### src/rtl/mem_pkg.sv
`default_nettype none
// ============================================================================
//  Module      : mem_pkg
//  Description : Shared size encodings, controller state enum and RAM size
//                default for the data-RAM access path. The RAM uses the same
//                size encodings as the controller.
//  Revision    : 1.0 - initial release
// ============================================================================
package mem_pkg;

  // Access size encodings shared with the RAM
  localparam logic [1:0] SZ_BYTE = 2'b00;
  localparam logic [1:0] SZ_HALF = 2'b01;
  localparam logic [1:0] SZ_WORD = 2'b10;

  // Default RAM size in bytes
  localparam int MEM_BYTES_DEFAULT = 1024;

  // Controller states
  typedef enum logic [2:0] {
    ST_IDLE  = 3'd0,
    ST_CHECK = 3'd1,
    ST_READ  = 3'd2,
    ST_CAPT  = 3'd3,
    ST_WRITE = 3'd4,
    ST_RESP  = 3'd5
  } state_t;

  // Number of bytes a request spans: count words for word size, else one
  // access of 2^size bytes. 33 bits wide so the end-address sum cannot wrap.
  function automatic logic [32:0] access_span(input logic [1:0] size,
                                              input logic [3:0] count);
    if (size == SZ_WORD) begin
      return {27'd0, count, 2'b00};
    end
    return 33'd1 << size;
  endfunction

endpackage
`default_nettype wire

### src/rtl/lane_align.sv
`default_nettype none
// ============================================================================
//  Module      : lane_align
//  Description : Combinational byte-lane handling. Replicates right-justified
//                store data onto every lane the RAM might select, and sign-
//                or zero-extends right-justified load data to 32 bits.
//  Revision    : 1.0 - initial release
// ============================================================================
module lane_align
  import mem_pkg::*;
(
  input  logic [1:0]  i_size,
  input  logic        i_signed,
  input  logic [31:0] i_wdata,
  input  logic [31:0] i_rdata,
  output logic [31:0] o_wlanes,
  output logic [31:0] o_rext
);

  // Lane replication for stores and extension for loads, selected by size
  always_comb begin
    o_wlanes = i_wdata;
    o_rext   = i_rdata;
    case (i_size)
      SZ_BYTE: begin
        o_wlanes = {4{i_wdata[7:0]}};
        o_rext   = {{24{i_signed & i_rdata[7]}}, i_rdata[7:0]};
      end
      SZ_HALF: begin
        o_wlanes = {2{i_wdata[15:0]}};
        o_rext   = {{16{i_signed & i_rdata[15]}}, i_rdata[15:0]};
      end
      default: begin
        o_wlanes = i_wdata;
        o_rext   = i_rdata;
      end
    endcase
  end

endmodule
`default_nettype wire

### src/rtl/ram_access_ctrl.sv
`default_nettype none
// ============================================================================
//  Module      : ram_access_ctrl
//  Description : Initiator-side access controller for the byte-lane single-
//                port data RAM. Checks alignment and bounds of load/store
//                requests, sequences single or word-burst RAM accesses and
//                returns extended load data or a store ack / fault response.
//  Revision    : 1.0 - initial release
// ============================================================================
module ram_access_ctrl
  import mem_pkg::*;
#(
  parameter int MEM_BYTES = MEM_BYTES_DEFAULT,
  parameter int MAX_BURST = 8
) (
  input  logic        clk,
  input  logic        rst,
  // request from execute stage
  input  logic        i_req_valid,
  output logic        o_req_ready,
  input  logic        i_req_write,
  input  logic [1:0]  i_req_size,
  input  logic        i_req_signed,
  input  logic [31:0] i_req_addr,
  input  logic [3:0]  i_req_count,
  // store data stream
  input  logic        i_wdata_valid,
  output logic        o_wdata_ready,
  input  logic [31:0] i_wdata,
  // response to core
  output logic        o_rsp_valid,
  input  logic        i_rsp_ready,
  output logic [31:0] o_rsp_data,
  output logic        o_rsp_last,
  output logic        o_rsp_fault,
  // RAM port
  output logic [1:0]  o_ram_size,
  output logic        o_ram_we,
  output logic [31:0] o_ram_addr,
  output logic [31:0] o_ram_wdata,
  input  logic [31:0] i_ram_rdata
);

  state_t      r_state;
  logic        r_write;
  logic [1:0]  r_size;
  logic        r_signed;
  logic [31:0] r_addr;      // current beat address
  logic [3:0]  r_count;     // beats remaining, including the current one
  logic        r_rsp_valid;
  logic [31:0] r_rsp_data;
  logic        r_rsp_last;
  logic        r_rsp_fault;
  logic [31:0] r_ram_addr;
  logic [1:0]  r_ram_size;

  logic [32:0] w_end;
  logic        w_fault;
  logic        w_beat;
  logic [31:0] w_wlanes;
  logic [31:0] w_rext;
  logic [31:0] w_next_addr;

  lane_align u_lane_align (
    .i_size   (r_size),
    .i_signed (r_signed),
    .i_wdata  (i_wdata),
    .i_rdata  (i_ram_rdata),
    .o_wlanes (w_wlanes),
    .o_rext   (w_rext)
  );

  // End of the byte range touched by the request, one past the last byte
  assign w_end = {1'b0, r_addr} + access_span(r_size, r_count);

  // Request legality: encoding, alignment, burst rules and RAM bounds
  always_comb begin
    w_fault = 1'b0;
    if (r_size == 2'b11)                            w_fault = 1'b1;
    if (r_size == SZ_HALF && r_addr[0])             w_fault = 1'b1;
    if (r_size == SZ_WORD && r_addr[1:0] != 2'b00)  w_fault = 1'b1;
    if (r_count == 4'd0 || r_count > 4'(MAX_BURST)) w_fault = 1'b1;
    if (r_count > 4'd1 && r_size != SZ_WORD)        w_fault = 1'b1;
    if (w_end > 33'(MEM_BYTES))                     w_fault = 1'b1;
  end

  assign w_next_addr = r_addr + 32'd4;
  assign w_beat      = (r_state == ST_WRITE) && i_wdata_valid;

  assign o_req_ready   = (r_state == ST_IDLE)  && !rst;
  assign o_wdata_ready = (r_state == ST_WRITE) && !rst;
  assign o_ram_we      = w_beat && !rst;
  assign o_ram_wdata   = ((r_state == ST_WRITE) && !rst) ? w_wlanes : 32'd0;
  assign o_ram_addr    = r_ram_addr;
  assign o_ram_size    = r_ram_size;
  assign o_rsp_valid   = r_rsp_valid;
  assign o_rsp_data    = r_rsp_data;
  assign o_rsp_last    = r_rsp_last;
  assign o_rsp_fault   = r_rsp_fault;

  // Request FSM with beat counter, address incrementer and registered outputs
  always_ff @(posedge clk) begin
    if (rst) begin
      r_state     <= ST_IDLE;
      r_write     <= 1'b0;
      r_size      <= SZ_WORD;
      r_signed    <= 1'b0;
      r_addr      <= 32'd0;
      r_count     <= 4'd0;
      r_rsp_valid <= 1'b0;
      r_rsp_data  <= 32'd0;
      r_rsp_last  <= 1'b0;
      r_rsp_fault <= 1'b0;
      r_ram_addr  <= 32'd0;
      r_ram_size  <= SZ_WORD;
    end else begin
      case (r_state)
        ST_IDLE: begin
          if (i_req_valid) begin
            r_write  <= i_req_write;
            r_size   <= i_req_size;
            r_signed <= i_req_signed;
            r_addr   <= i_req_addr;
            r_count  <= i_req_count;
            r_state  <= ST_CHECK;
          end
        end
        ST_CHECK: begin
          if (w_fault) begin
            r_rsp_valid <= 1'b1;
            r_rsp_fault <= 1'b1;
            r_rsp_last  <= 1'b1;
            r_rsp_data  <= 32'd0;
            r_state     <= ST_RESP;
          end else begin
            r_ram_addr <= r_addr;
            r_ram_size <= r_size;
            r_state    <= r_write ? ST_WRITE : ST_READ;
          end
        end
        ST_READ: begin
          r_state <= ST_CAPT;
        end
        ST_CAPT: begin
          r_rsp_data  <= w_rext;
          r_rsp_last  <= (r_count == 4'd1);
          r_rsp_fault <= 1'b0;
          r_rsp_valid <= 1'b1;
          r_state     <= ST_RESP;
        end
        ST_WRITE: begin
          if (i_wdata_valid) begin
            if (r_count == 4'd1) begin
              r_rsp_data  <= 32'd0;
              r_rsp_last  <= 1'b1;
              r_rsp_fault <= 1'b0;
              r_rsp_valid <= 1'b1;
              r_state     <= ST_RESP;
            end else begin
              r_count    <= r_count - 4'd1;
              r_addr     <= w_next_addr;
              r_ram_addr <= w_next_addr;
            end
          end
        end
        ST_RESP: begin
          if (i_rsp_ready) begin
            r_rsp_valid <= 1'b0;
            if (!r_write && !r_rsp_fault && r_count > 4'd1) begin
              r_count    <= r_count - 4'd1;
              r_addr     <= w_next_addr;
              r_ram_addr <= w_next_addr;
              r_state    <= ST_READ;
            end else begin
              r_state <= ST_IDLE;
            end
          end
        end
        default: begin
          r_state <= ST_IDLE;
        end
      endcase
    end
  end

endmodule
`default_nettype wire

### config.mk
export PLATFORM = ihp-sg13g2
export DESIGN_NAME = ram_access_ctrl
export DESIGN_NICKNAME = d
export VERILOG_FILES = /design/src/rtl/mem_pkg.sv /design/src/rtl/lane_align.sv /design/src/rtl/ram_access_ctrl.sv
export SDC_FILE = /design/constraint.sdc
export NUM_CORES = 1
export LEC_CHECK = 0
export ABC_AREA = 1
export BUFFER_PORTS_ARGS = -buffer_cell sg13g2_buf_2
export CAP_MARGIN = 20
export CORE_ASPECT_RATIO = 0.75
export CORE_MARGIN = 20
export CORE_UTILIZATION = 25
export CTS_CLUSTER_DIAMETER = 80
export CTS_CLUSTER_SIZE = 4
export DETAILED_ROUTE_END_ITERATION = 8
export SKIP_LAST_GASP = 1
export SYNTH_ARGS = -nofsm -noshare
export SYNTH_HDL_FRONTEND = slang
export SYNTH_SLANG_ARGS = --single-unit
### constraint.sdc
create_clock -name clk -period 2.85 [get_ports clk]
set_input_delay 0.285 -clock clk [delete_from_list [all_inputs] [get_ports clk]]
set_output_delay 0.285 -clock clk [all_outputs]
set_load 0.05 [all_outputs]
==> run metrics, run 1 <==
failing checks max-fanout violations; Placed Instance Area 18390 um2; max frequency 0.3783 GHz; Clock Sinks 112; placed insts 1646; worst relative slew slack 85.03%; Yosys cell types 33; Sum Neg Setup Slack 0 ns; Top FF cell, synth dfrbpq_1; worst slew pin tran 0.3752 ns; CTS Buf Count 17; pre-CTS setup slack 0.1570 ns; Final Cycle Share 92.74%; hold_buf cts 0; total track usage 6.654%; Core Box Area 61270 um2; Final Instance Area 19220 um2; final setup violating endpoints 0; outcome finished with violations; Mapped Avg Cell Area 12.14 um2; Synth Instances 1299; Setup crit end o_rsp_data[3]$_SDFFE_PP0P_; crit path from r_count[0]$_SDFFE_PP0P_; Remaining Overflow, GRT 0; largest net degree at the start of global routing 17; Hold Path Class in -> reg; leakage power 2686 nW; Ys Warns 1; WP data arrival 2.74 ns; # diodes 0; die height 257.5 um; Post-layout nets 1779; crit path kind reg -> reg; die area 85000 um2; top cell type by total area after synthesis dfrbpq_1; post-synthesis cell area 15770 um2; DRC 0; #FFs+latches synth 112; Clock Skew 0.007418 ns; setup ws final 0.2069 ns; H-tree Lvls 4; R2R setup slack 0.21 ns; reg2reg start r_count[0]$_SDFFE_PP0P_; Vias/cell 5.513; root buf cell buf_16; maxcap violations 0; Worst-Skew Late Latency 0.22 ns; n_taps 0; Die X 330.1 um; R2R Path End o_rsp_data[3]$_SDFFE_PP0P_; DP HPWL 37660 um; crit-path max FO 8; via count 9196; Clock Pin Slew Worst Setup and Hold Paths 0.03 ns; gpl congestion 0.5829; top-count cell post-synth nand2_1; routed len/inst 26.49 um; Setup crit end kind flip-flop; Post-Route WL 44190 um; num rows 56; Synth area leaders dfrbpq_1 35%, nand2_1 10%, a21oi_1 7.5%; top cells by count, synth 227 x nand2_1, 175 x inv_1, 162 x nor2_1; vias in the first global route 9485; first-pass GRT wire length 65150 um; Starting Density 25.75%; share of the synthesized area in the top cell type 34.78%; fin. max-slew vios 0; area grow syn2layout 21.84%; TritonCTS clock tree built; Non-Filler Instances 1668; Fin Hold WS 0.2694 ns; Post-DRT Antenna Nets 0; Worst EP required 2.95 ns; Port Buffer Count 212; P per Cell Area 456.1 nW/um2; Fillers 4262; max-fanout violation count 1; Seq/Total Area, Yosys 34.78%; DR pass1 iterations 4; share of layout cells above drive strength 1 19.66%; CP Launch Type flip-flop; peak supply drop 0.01028 V; unrepaired setup endpoints after global routing no; Tmin final 2.643 ns; final hold vios 0; Worst Reg-to-Reg Cells 21; initial antenna violation count 0; DR iter-0 viols 471; IO Count 213; Clock Path Buffers 2
==> report_power, final <==
group	internal (mW)	switching, mW
combinational	1.58	2.67
clock	0.861	0.476
sequential	2.89	0.282
total	5.33	3.43
==> flip-flops by register name, indices dropped and copies added (netlist names) <==
signal / flops
o_ram_addr: 32
o_rsp_data: 32
r_addr: 32
r_count: 4
r_state: 3
o_ram_size: 2
r_size: 2
o_rsp_fault: 1
o_rsp_last: 1
o_rsp_valid: 1
r_signed: 1
r_write: 1
==> worst max-delay path, cell delays in order (launching register included) <==
cell and delay (ns):
dfrbpq_1 0.25, nand3_1 0.18, nor2_1 0.11, a21oi_2 0.06
nand2_2 0.05, nand3_1 0.16, nand2_2 0.08, buf_1 0.17
nand4_1 0.20, buf_2 0.14, nor2_2 0.08, nand3_1 0.08
nand2_1 0.08, nand3_1 0.11, nor2_1 0.09, nand3_1 0.08
buf_4 0.11, buf_2 0.11, buf_2 0.09, buf_1 0.13
nand3_1 0.07, nor2b_1 0.10
==> timing repair <==
item | 4_1_cts | 5_1_grt
setup endpoints to repair | 0 | 59
resized for setup | 0 | 1
setup buffers | 0 | 5
==> stage by stage <==
stage               utilization, %  total power [mW]
finish                       31.37             8.767
global route                 31.37             9.326
CTS                          31.27             8.800
detailed placement           30.01             7.431
global placement             30.00             7.366
floorplan                        -             6.446
==> area by class of cell <==
| cell class | count | area [um2] | share of cell area [%] |
|---|---|---|---|
| clock buffers | 17 | 771.1 | 4.012 |
| inverters | 177 | 974.3 | 5.069 |
| multi-input cells | 921 | 8381 | 43.60 |
| flip-flops and latches | 112 | 5487 | 28.55 |
| tie cells | 112 | 812.9 | 4.229 |
| repair buffers | 329 | 2794 | 14.54 |
==> routing by layer <==
metal	vias up	GRT usage, %	routed length [um]
Metal5	-	0.06881	150
Metal1	4901	-	-
Metal4	6	0.08588	1003
Metal3	182	12.20	21760
Metal2	4107	14.43	21280
==> cell families after synthesis <==
group / Yosys count / share of synthesized area [%]
xor+xnor: 19 / 1.748
compound gates: 220 / 13.76
buf+inv: 265 / 12.11
simple gates: 682 / 37.56
flops: 112 / 34.78
other cells: 1 / 0.04601
==> cell usage in the layout (no fill, tap or decap), types with 2 or more instances in the layout <==
cell	Yosys	routed
buf_4	3	2
nor4_1	8	7
nor2_2	7	7
a221oi_1	27	27
nor2b_1	41	41
a21oi_1	130	130
nor2b_2	32	32
inv_4	2	2
nor3_1	37	37
nand4_1	45	45
o21ai_1	54	54
a21o_1	2	2
buf_16	3	17
xnor2_1	18	18
nor4_2	1	2
dfrbpq_1	112	112
inv_1	175	175
nand3_1	68	68
nand2b_1	3	3
and2_1	2	2
nor2_1	162	162
nand2b_2	30	30
a21oi_2	2	2
tiehi	1	112
a22oi_1	5	5
buf_1	57	111
nand2_1	227	227
buf_2	17	216
nand2_2	17	17
==> worst min path at each step <==
stage | start | to | slack (ns) | cells after the start
after floorplan | r_signed$_SDFFE_PP0P_ | r_signed$_SDFFE_PP0P_ | 0.28 | 2
after global placement | o_rsp_valid$_SDFFE_PP0P_ | o_rsp_valid$_SDFFE_PP0P_ | 0.28 | 2
after detailed placement | o_rsp_data[2]$_SDFFE_PP0P_ | o_rsp_data[2]$_SDFFE_PP0P_ | 0.28 | 2
after CTS | i_req_addr[0] | r_addr[0]$_SDFFE_PP0P_ | 0.25 | 3
after global routing | i_req_addr[0] | r_addr[0]$_SDFFE_PP0P_ | 0.26 | 3
final | i_req_addr[0] | r_addr[0]$_SDFFE_PP0P_ | 0.27 | 3
(Power assumes the default switching activity.)
==> run 2, diff against run 1 <==
- ABC_AREA: 1 -> default
- SYNTH_HIERARCHICAL: default -> 1
==> run metrics, run 2 <==
commonest non-fill, non-tap cell in the layout buf_2; Post-DRT Antenna Nets 0 (unchanged); DRC 0 (unchanged); Worst-Skew Late Latency 0.22 ns (about the same); total track usage 6.401% (-0.25 points); IO Count 213 (unchanged); worst slew pin tran 0.5281 ns (+0.1529 ns); Clock Pin Slew Worst Setup and Hold Paths 0.03 ns (about the same); first-pass GRT wire length 61780 um (-5.2%); crit path kind reg -> reg; WP data arrival 2.80 ns (+0.06 ns); P per Cell Area 337.2 nW/um2 (-26%); routed len/inst 29.64 um (+12%); post-synthesis cell area 15370 um2 (-2.6%); initial antenna violation count 0 (unchanged); die area 83100 um2 (-2.2%); Yosys cell types 37 (+12%); most frequent cells in the layout 213 x buf_2, 135 x nand2_1, 112 x dfrbpq_1, 112 x tiehi, 109 x buf_1; root buf cell buf_16; WL Metal3 18110 um (-17%); top cells by count, synth 135 x nand2_1, 112 x dfrbpq_1, 106 x o21ai_1; num rows 56 (unchanged); largest net degree at the start of global routing 17 (unchanged); Synth Instances 1097 (-16%); share of the synthesized area in the top cell type 35.71% (+0.93 points); failing checks max-fanout violations; Worst EP required 2.95 ns (about the same); share of layout cells above drive strength 1 17.08% (-2.6 points); final hold vios 0 (unchanged); die height 254.7 um (-1.1%); outcome finished with violations; Vias/cell 6.031 (+9.4%); TritonCTS clock tree built; Clock Skew 0.009679 ns (+0.002261 ns); Remaining Overflow, GRT 0 (unchanged); DRT Metal2 WL 22470 um (+5.6%); Post-Route WL 42180 um (-4.6%); DP HPWL 35710 um (-5.2%); Top FF cell, synth dfrbpq_1; H-tree Lvls 4 (unchanged); Seq/Total Area, Yosys 35.71% (+0.93 points); peak supply drop 0.005791 V (-44%); Post-layout nets 1534 (-14%); Core Box Area 60560 um2 (-1.2%); # diodes 0 (unchanged); max-fanout violation count 1 (unchanged); Starting Density 25.37% (-0.37 points); DR iter-0 viols 554 (+18%); leakage power 2699 nW (+0.48%); vias in the first global route 8599 (-9.3%); Pwr Total 6.231 mW (-29%); Routed Metal4 length 1395 um (+39%); final setup violating endpoints 0 (unchanged); DR pass1 iterations 5 (+1); Ys Warns 4 (+3); Port Buffer Count 212 (unchanged); area grow syn2layout 20.26%; maxcap violations 0 (unchanged); Setup crit end kind flip-flop; Synth area leaders dfrbpq_1 36%, mux2_1 9.0%, nand2_1 6.4%; via count 8582 (-6.7%); Fillers 4138 (-2.9%); top cell type by total area after synthesis dfrbpq_1; n_taps 0 (unchanged); Reg area 5487 um2 (unchanged); Die X 326.3 um (-1.1%); area of the multi-input gates 8453 um2 (+0.87%); top-count cell post-synth nand2_1; #FFs+latches synth 112 (unchanged); CTS Buf Count 17 (unchanged); fin. max-slew vios 0 (unchanged); Hold Path Class in -> reg; crit-path max FO 8 (unchanged); # resized after CTS 0 (unchanged); gpl congestion 0.5375 (-7.8%); worst relative slew slack 78.94% (-6.1 points); Tmin final 2.696 ns (+0.05334 ns); Mapped Avg Cell Area 14.01 um2 (+15%); max frequency 0.3709 GHz (-2.0%); Clock Path Buffers 2 (unchanged); Sum Neg Setup Slack 0 ns (unchanged); Clock Sinks 112 (unchanged); Final Cycle Share 94.61% (+1.9 points); CP Launch Type flip-flop
run 2: per-stage QoR:
| stage | setup WS (ns) | area [um2] | utilization (%) | instances | hold slack, ns |
|---|---|---|---|---|---|
| 3_5_place_dp | 0.1625 | 17700 | 29.23 | 1405 | 0.2859 |
| 2_1_floorplan | 0.6107 | 16170 | - | 1208 | 0.2859 |
| 5_1_grt | -0.006954 | 18480 | 30.52 | 1423 | 0.2075 |
| 3_3_place_gp | 0.2662 | 17700 | 29.23 | 1405 | 0.2824 |
| 6_report | 0.1535 | 18480 | 30.52 | 1423 | 0.2316 |
| 4_1_cts | 0.1570 | 18470 | 30.50 | 1422 | 0.2083 |
run 2: worst paths after layout:
kind | cells past startpoint | startpoint | slack (ns) | to
setup / recovery | 13 | r_size[0]$_SDFFE_PP0P_ | 0.15 | o_ram_addr[16]$_SDFFE_PP0P_
setup reg to reg | 13 | r_size[0]$_SDFFE_PP0P_ | 0.15 | o_ram_addr[16]$_SDFFE_PP0P_
hold / removal | 3 | i_ram_rdata[6] | 0.23 | o_rsp_data[6]$_SDFFE_PP0P_
hold reg to reg | 2 | o_rsp_last$_SDFFE_PP0P_ | 0.29 | o_rsp_last$_SDFFE_PP0P_
run 2: repair_timing:
item | 4_1_cts | 5_1_grt
hold buffers | 0 | 0
hold endpoints to repair | 0 | 0
setup buffers | 0 | 1
setup endpoints to repair | 0 | 36
run 2: power by group:
| group | total, mW | switching, mW | internal (mW) |
|---|---|---|---|
| sequential | 2.64 | 0.200 | 2.44 |
| combinational | 2.26 | 1.39 | 0.876 |
| clock | 1.33 | 0.468 | 0.861 |
run 2: routing by layer:
metal   vias to the layer above  share of wire, %  GRT usage, %
Metal4                       24               3.3       0.05656
Metal2                     3959                53         15.82
Metal1                     4324                 -             -
Metal3                      275                43         10.30
Metal5                        -              0.47             0
run 2: cell type report:
cell class,count,share of cell area [%]
clock buffers,17,4.173
inverters,34,1.001
multi-input cells,824,45.74
flip-flops and latches,112,29.69
tie cells,112,4.399
repair buffers,324,14.99
run 2: critical path, cell delays in order (launching register included):
cell	delay [ns]
dfrbpq_1	0.25
buf_1	0.18
nor2_1	0.09
a221oi_1	0.15
buf_2	0.13
nand3b_1	0.15
and2_1	0.18
or4_1	0.28
mux2_2	0.18
nor4_2	0.16
and3_1	0.20
a21oi_2	0.22
buf_1	0.23
mux2_1	0.18
run 2: logic make-up after synthesis:
family	share of synthesized area [%]
XOR/XNOR	3.495
AND/OR/NAND/NOR	27.04
buffers and inverters	9.234
multiplexers	9.234
other	0.04723
flip-flops	35.71
AO/OA/AOI/OAI	15.24
==> run 3, diff against run 2 <==
- RECOVER_POWER: default -> 25
==> run metrics, run 3 (same netlist as run 2, synthesis figures left out) <==
outcome finished with violations; failing checks max-fanout violations; Remaining Overflow, GRT 0 (unchanged); Non-Filler Instances 1423 (unchanged); # diodes 0 (unchanged); pre-CTS setup slack 0.1625 ns (unchanged); GR Layer Usage Metal3 10.30% (unchanged); area grow syn2layout 19.64%; root buf cell buf_16; via count 8545 (-0.43%); DP HPWL 35710 um (unchanged); Die X 326.3 um (unchanged); Crit path top cell by count buf_1; IO Count 213 (unchanged); CP Launch Type flip-flop; Hold Path Sink o_rsp_data[6]$_SDFFE_PP0P_; peak supply drop 0.005827 V (+0.63%); share of layout cells above drive strength 1 13.35% (-3.7 points); Worst EP required 2.96 ns (about the same); die height 254.7 um (unchanged); vias in the first global route 8599 (unchanged); maxcap violations 0 (unchanged); setup ws final 0.1648 ns (+0.01125 ns); reg2reg start r_size[0]$_SDFFE_PP0P_; Placed Instance Area 17700 um2 (unchanged); max-fanout violation count 1 (unchanged); Most Crowded Layer GR Metal2; routing usage on Metal4 0.05656% (unchanged); total track usage 6.401% (unchanged); Final Cycle Share 94.22% (-0.39 points); Vias/cell 6.005 (-0.43%); Clock Skew 0.01207 ns (+0.002395 ns); crit-path max FO 8 (unchanged); Pwr Total 6.228 mW (about the same); R2R setup slack 0.16 ns (about the same); worst relative slew slack 79.14% (+0.21 points); final setup violating endpoints 0 (unchanged); Fin Hold WS 0.2308 ns (-0.0008720 ns); Final Instance Area 18380 um2 (-0.52%); first-pass GRT wire length 61780 um (unchanged); Core Box Area 60560 um2 (unchanged); worst slew pin tran 0.5229 ns (-0.005160 ns); initial antenna violation count 0 (unchanged); Post-DRT Antenna Nets 0 (unchanged); CP peak stage delay 0.24 ns (-0.04 ns); hold_buf cts 0 (unchanged); final hold vios 0 (unchanged); Post-layout nets 1534 (unchanged); HP Start i_ram_rdata[6]; Port Buffer Count 212 (unchanged); Hold Path Cell Cnt 3 (unchanged); Fillers 4163 (+0.60%); leakage power 2698 nW (about the same); Worst Reg-to-Reg Cells 13 (unchanged); DRC 0 (unchanged); Clock Pin Slew Worst Setup and Hold Paths 0.03 ns (about the same); H-tree Lvls 4 (unchanged); gpl congestion 0.5375 (unchanged); placed insts 1405 (unchanged); die area 83100 um2 (unchanged); CP Cell Sequence buf_1 > nand3b_1 > a21o_1 > a221oi_1 > a21oi_1 > buf_1 > or4_1 > mux2_1 > nor2_1 > and4_1 > a21oi_2 > buf_1 > mux2_1; Clock Sinks 112 (unchanged); Util after Layout 30.36% (-0.16 points); TritonCTS clock tree built; Tmin final 2.685 ns (-0.01125 ns); commonest non-fill, non-tap cell in the layout buf_1; Post-Route WL 42180 um (about the same); Setup crit end kind flip-flop; CTS Buf Count 17 (unchanged); crit path kind reg -> reg; Metal2 Use GR 15.82% (unchanged); CP max stage cell or4_1; largest net degree at the start of global routing 17 (unchanged); num rows 56 (unchanged); fin. max-slew vios 0 (unchanged); Starting Density 25.37% (unchanged); DR iter-0 viols 531 (-4.2%); Worst-Skew Late Latency 0.23 ns (about the same); R2R Path End o_ram_addr[16]$_SDFFE_PP0P_; max frequency 0.3724 GHz (+0.42%); most frequent cells in the layout 162 x buf_1, 160 x buf_2, 135 x nand2_1, 112 x dfrbpq_1, 112 x tiehi; DR pass1 iterations 5 (unchanged); n_taps 0 (unchanged); Hold Path Class in -> reg; routed len/inst 29.64 um (about the same); P per Cell Area 338.8 nW/um2 (+0.48%); Sum Neg Setup Slack 0 ns (unchanged); WP data arrival 2.79 ns (about the same); Clock Path Buffers 2 (unchanged)
==> run 3: changes by cell type in the layout (fill, tap and decap cells not counted) <==
cell | before | now
buf_2 | 213 | 160
buf_1 | 109 | 162
==> run 3: worst max-delay path by stage <==
| stage | from | end | slack, ns |
|---|---|---|---|
| floorplan | r_size[0]$_SDFFE_PP0P_ | o_ram_addr[10]$_SDFFE_PP0P_ | 0.61 |
| global placement | r_size[0]$_SDFFE_PP0P_ | o_ram_addr[13]$_SDFFE_PP0P_ | 0.27 |
| detailed placement | r_size[0]$_SDFFE_PP0P_ | o_ram_addr[16]$_SDFFE_PP0P_ | 0.16 |
| CTS | r_size[0]$_SDFFE_PP0P_ | o_ram_addr[10]$_SDFFE_PP0P_ | 0.16 |
| global route | r_size[0]$_SDFFE_PP0P_ | o_rsp_data[22]$_SDFFE_PP0P_ | -0.007 |
| finish | r_size[0]$_SDFFE_PP0P_ | o_ram_addr[16]$_SDFFE_PP0P_ | 0.16 |
==> run 3: power breakdown <==
part,internal (mW),switching (mW)
registers,2.44,0.201
clock network,0.861,0.468
logic,0.869,1.39
total,4.17,2.06
==> run 3: what timing repair did <==
item,4_1_cts,5_1_grt
setup endpoints to repair,0,36
gates resized for setup,0,0
setup buffers,0,1
==> run 3: critical path: cells and delay by family (launching register included) <==
family	cells	cell delay (ns)
and+or+nand+nor	4	0.72
DFF	1	0.23
muxes	2	0.32
buffers and inverters	3	0.53
AOI/OAI and AO/OA	4	0.76
==> run 3: per-layer routing <==
layer | routed length, um | part of all wire, % | vias to the layer above
Metal1 | - | - | 4323
Metal2 | 22630 | 54 | 3964
Metal3 | 18120 | 43 | 242
Metal4 | 1293 | 3.1 | 16
Metal5 | 139 | 0.33 | -
==> run 3: layout make-up <==
type | instances | area [um2] | share of cell area, %
clock buffer | 17 | 771.1 | 4.195
tie | 112 | 812.9 | 4.422
inverter | 34 | 185.1 | 1.007
sequential | 112 | 5487 | 29.85
timing repair buffer | 324 | 2674 | 14.55
multi-input combinational | 824 | 8453 | 45.98
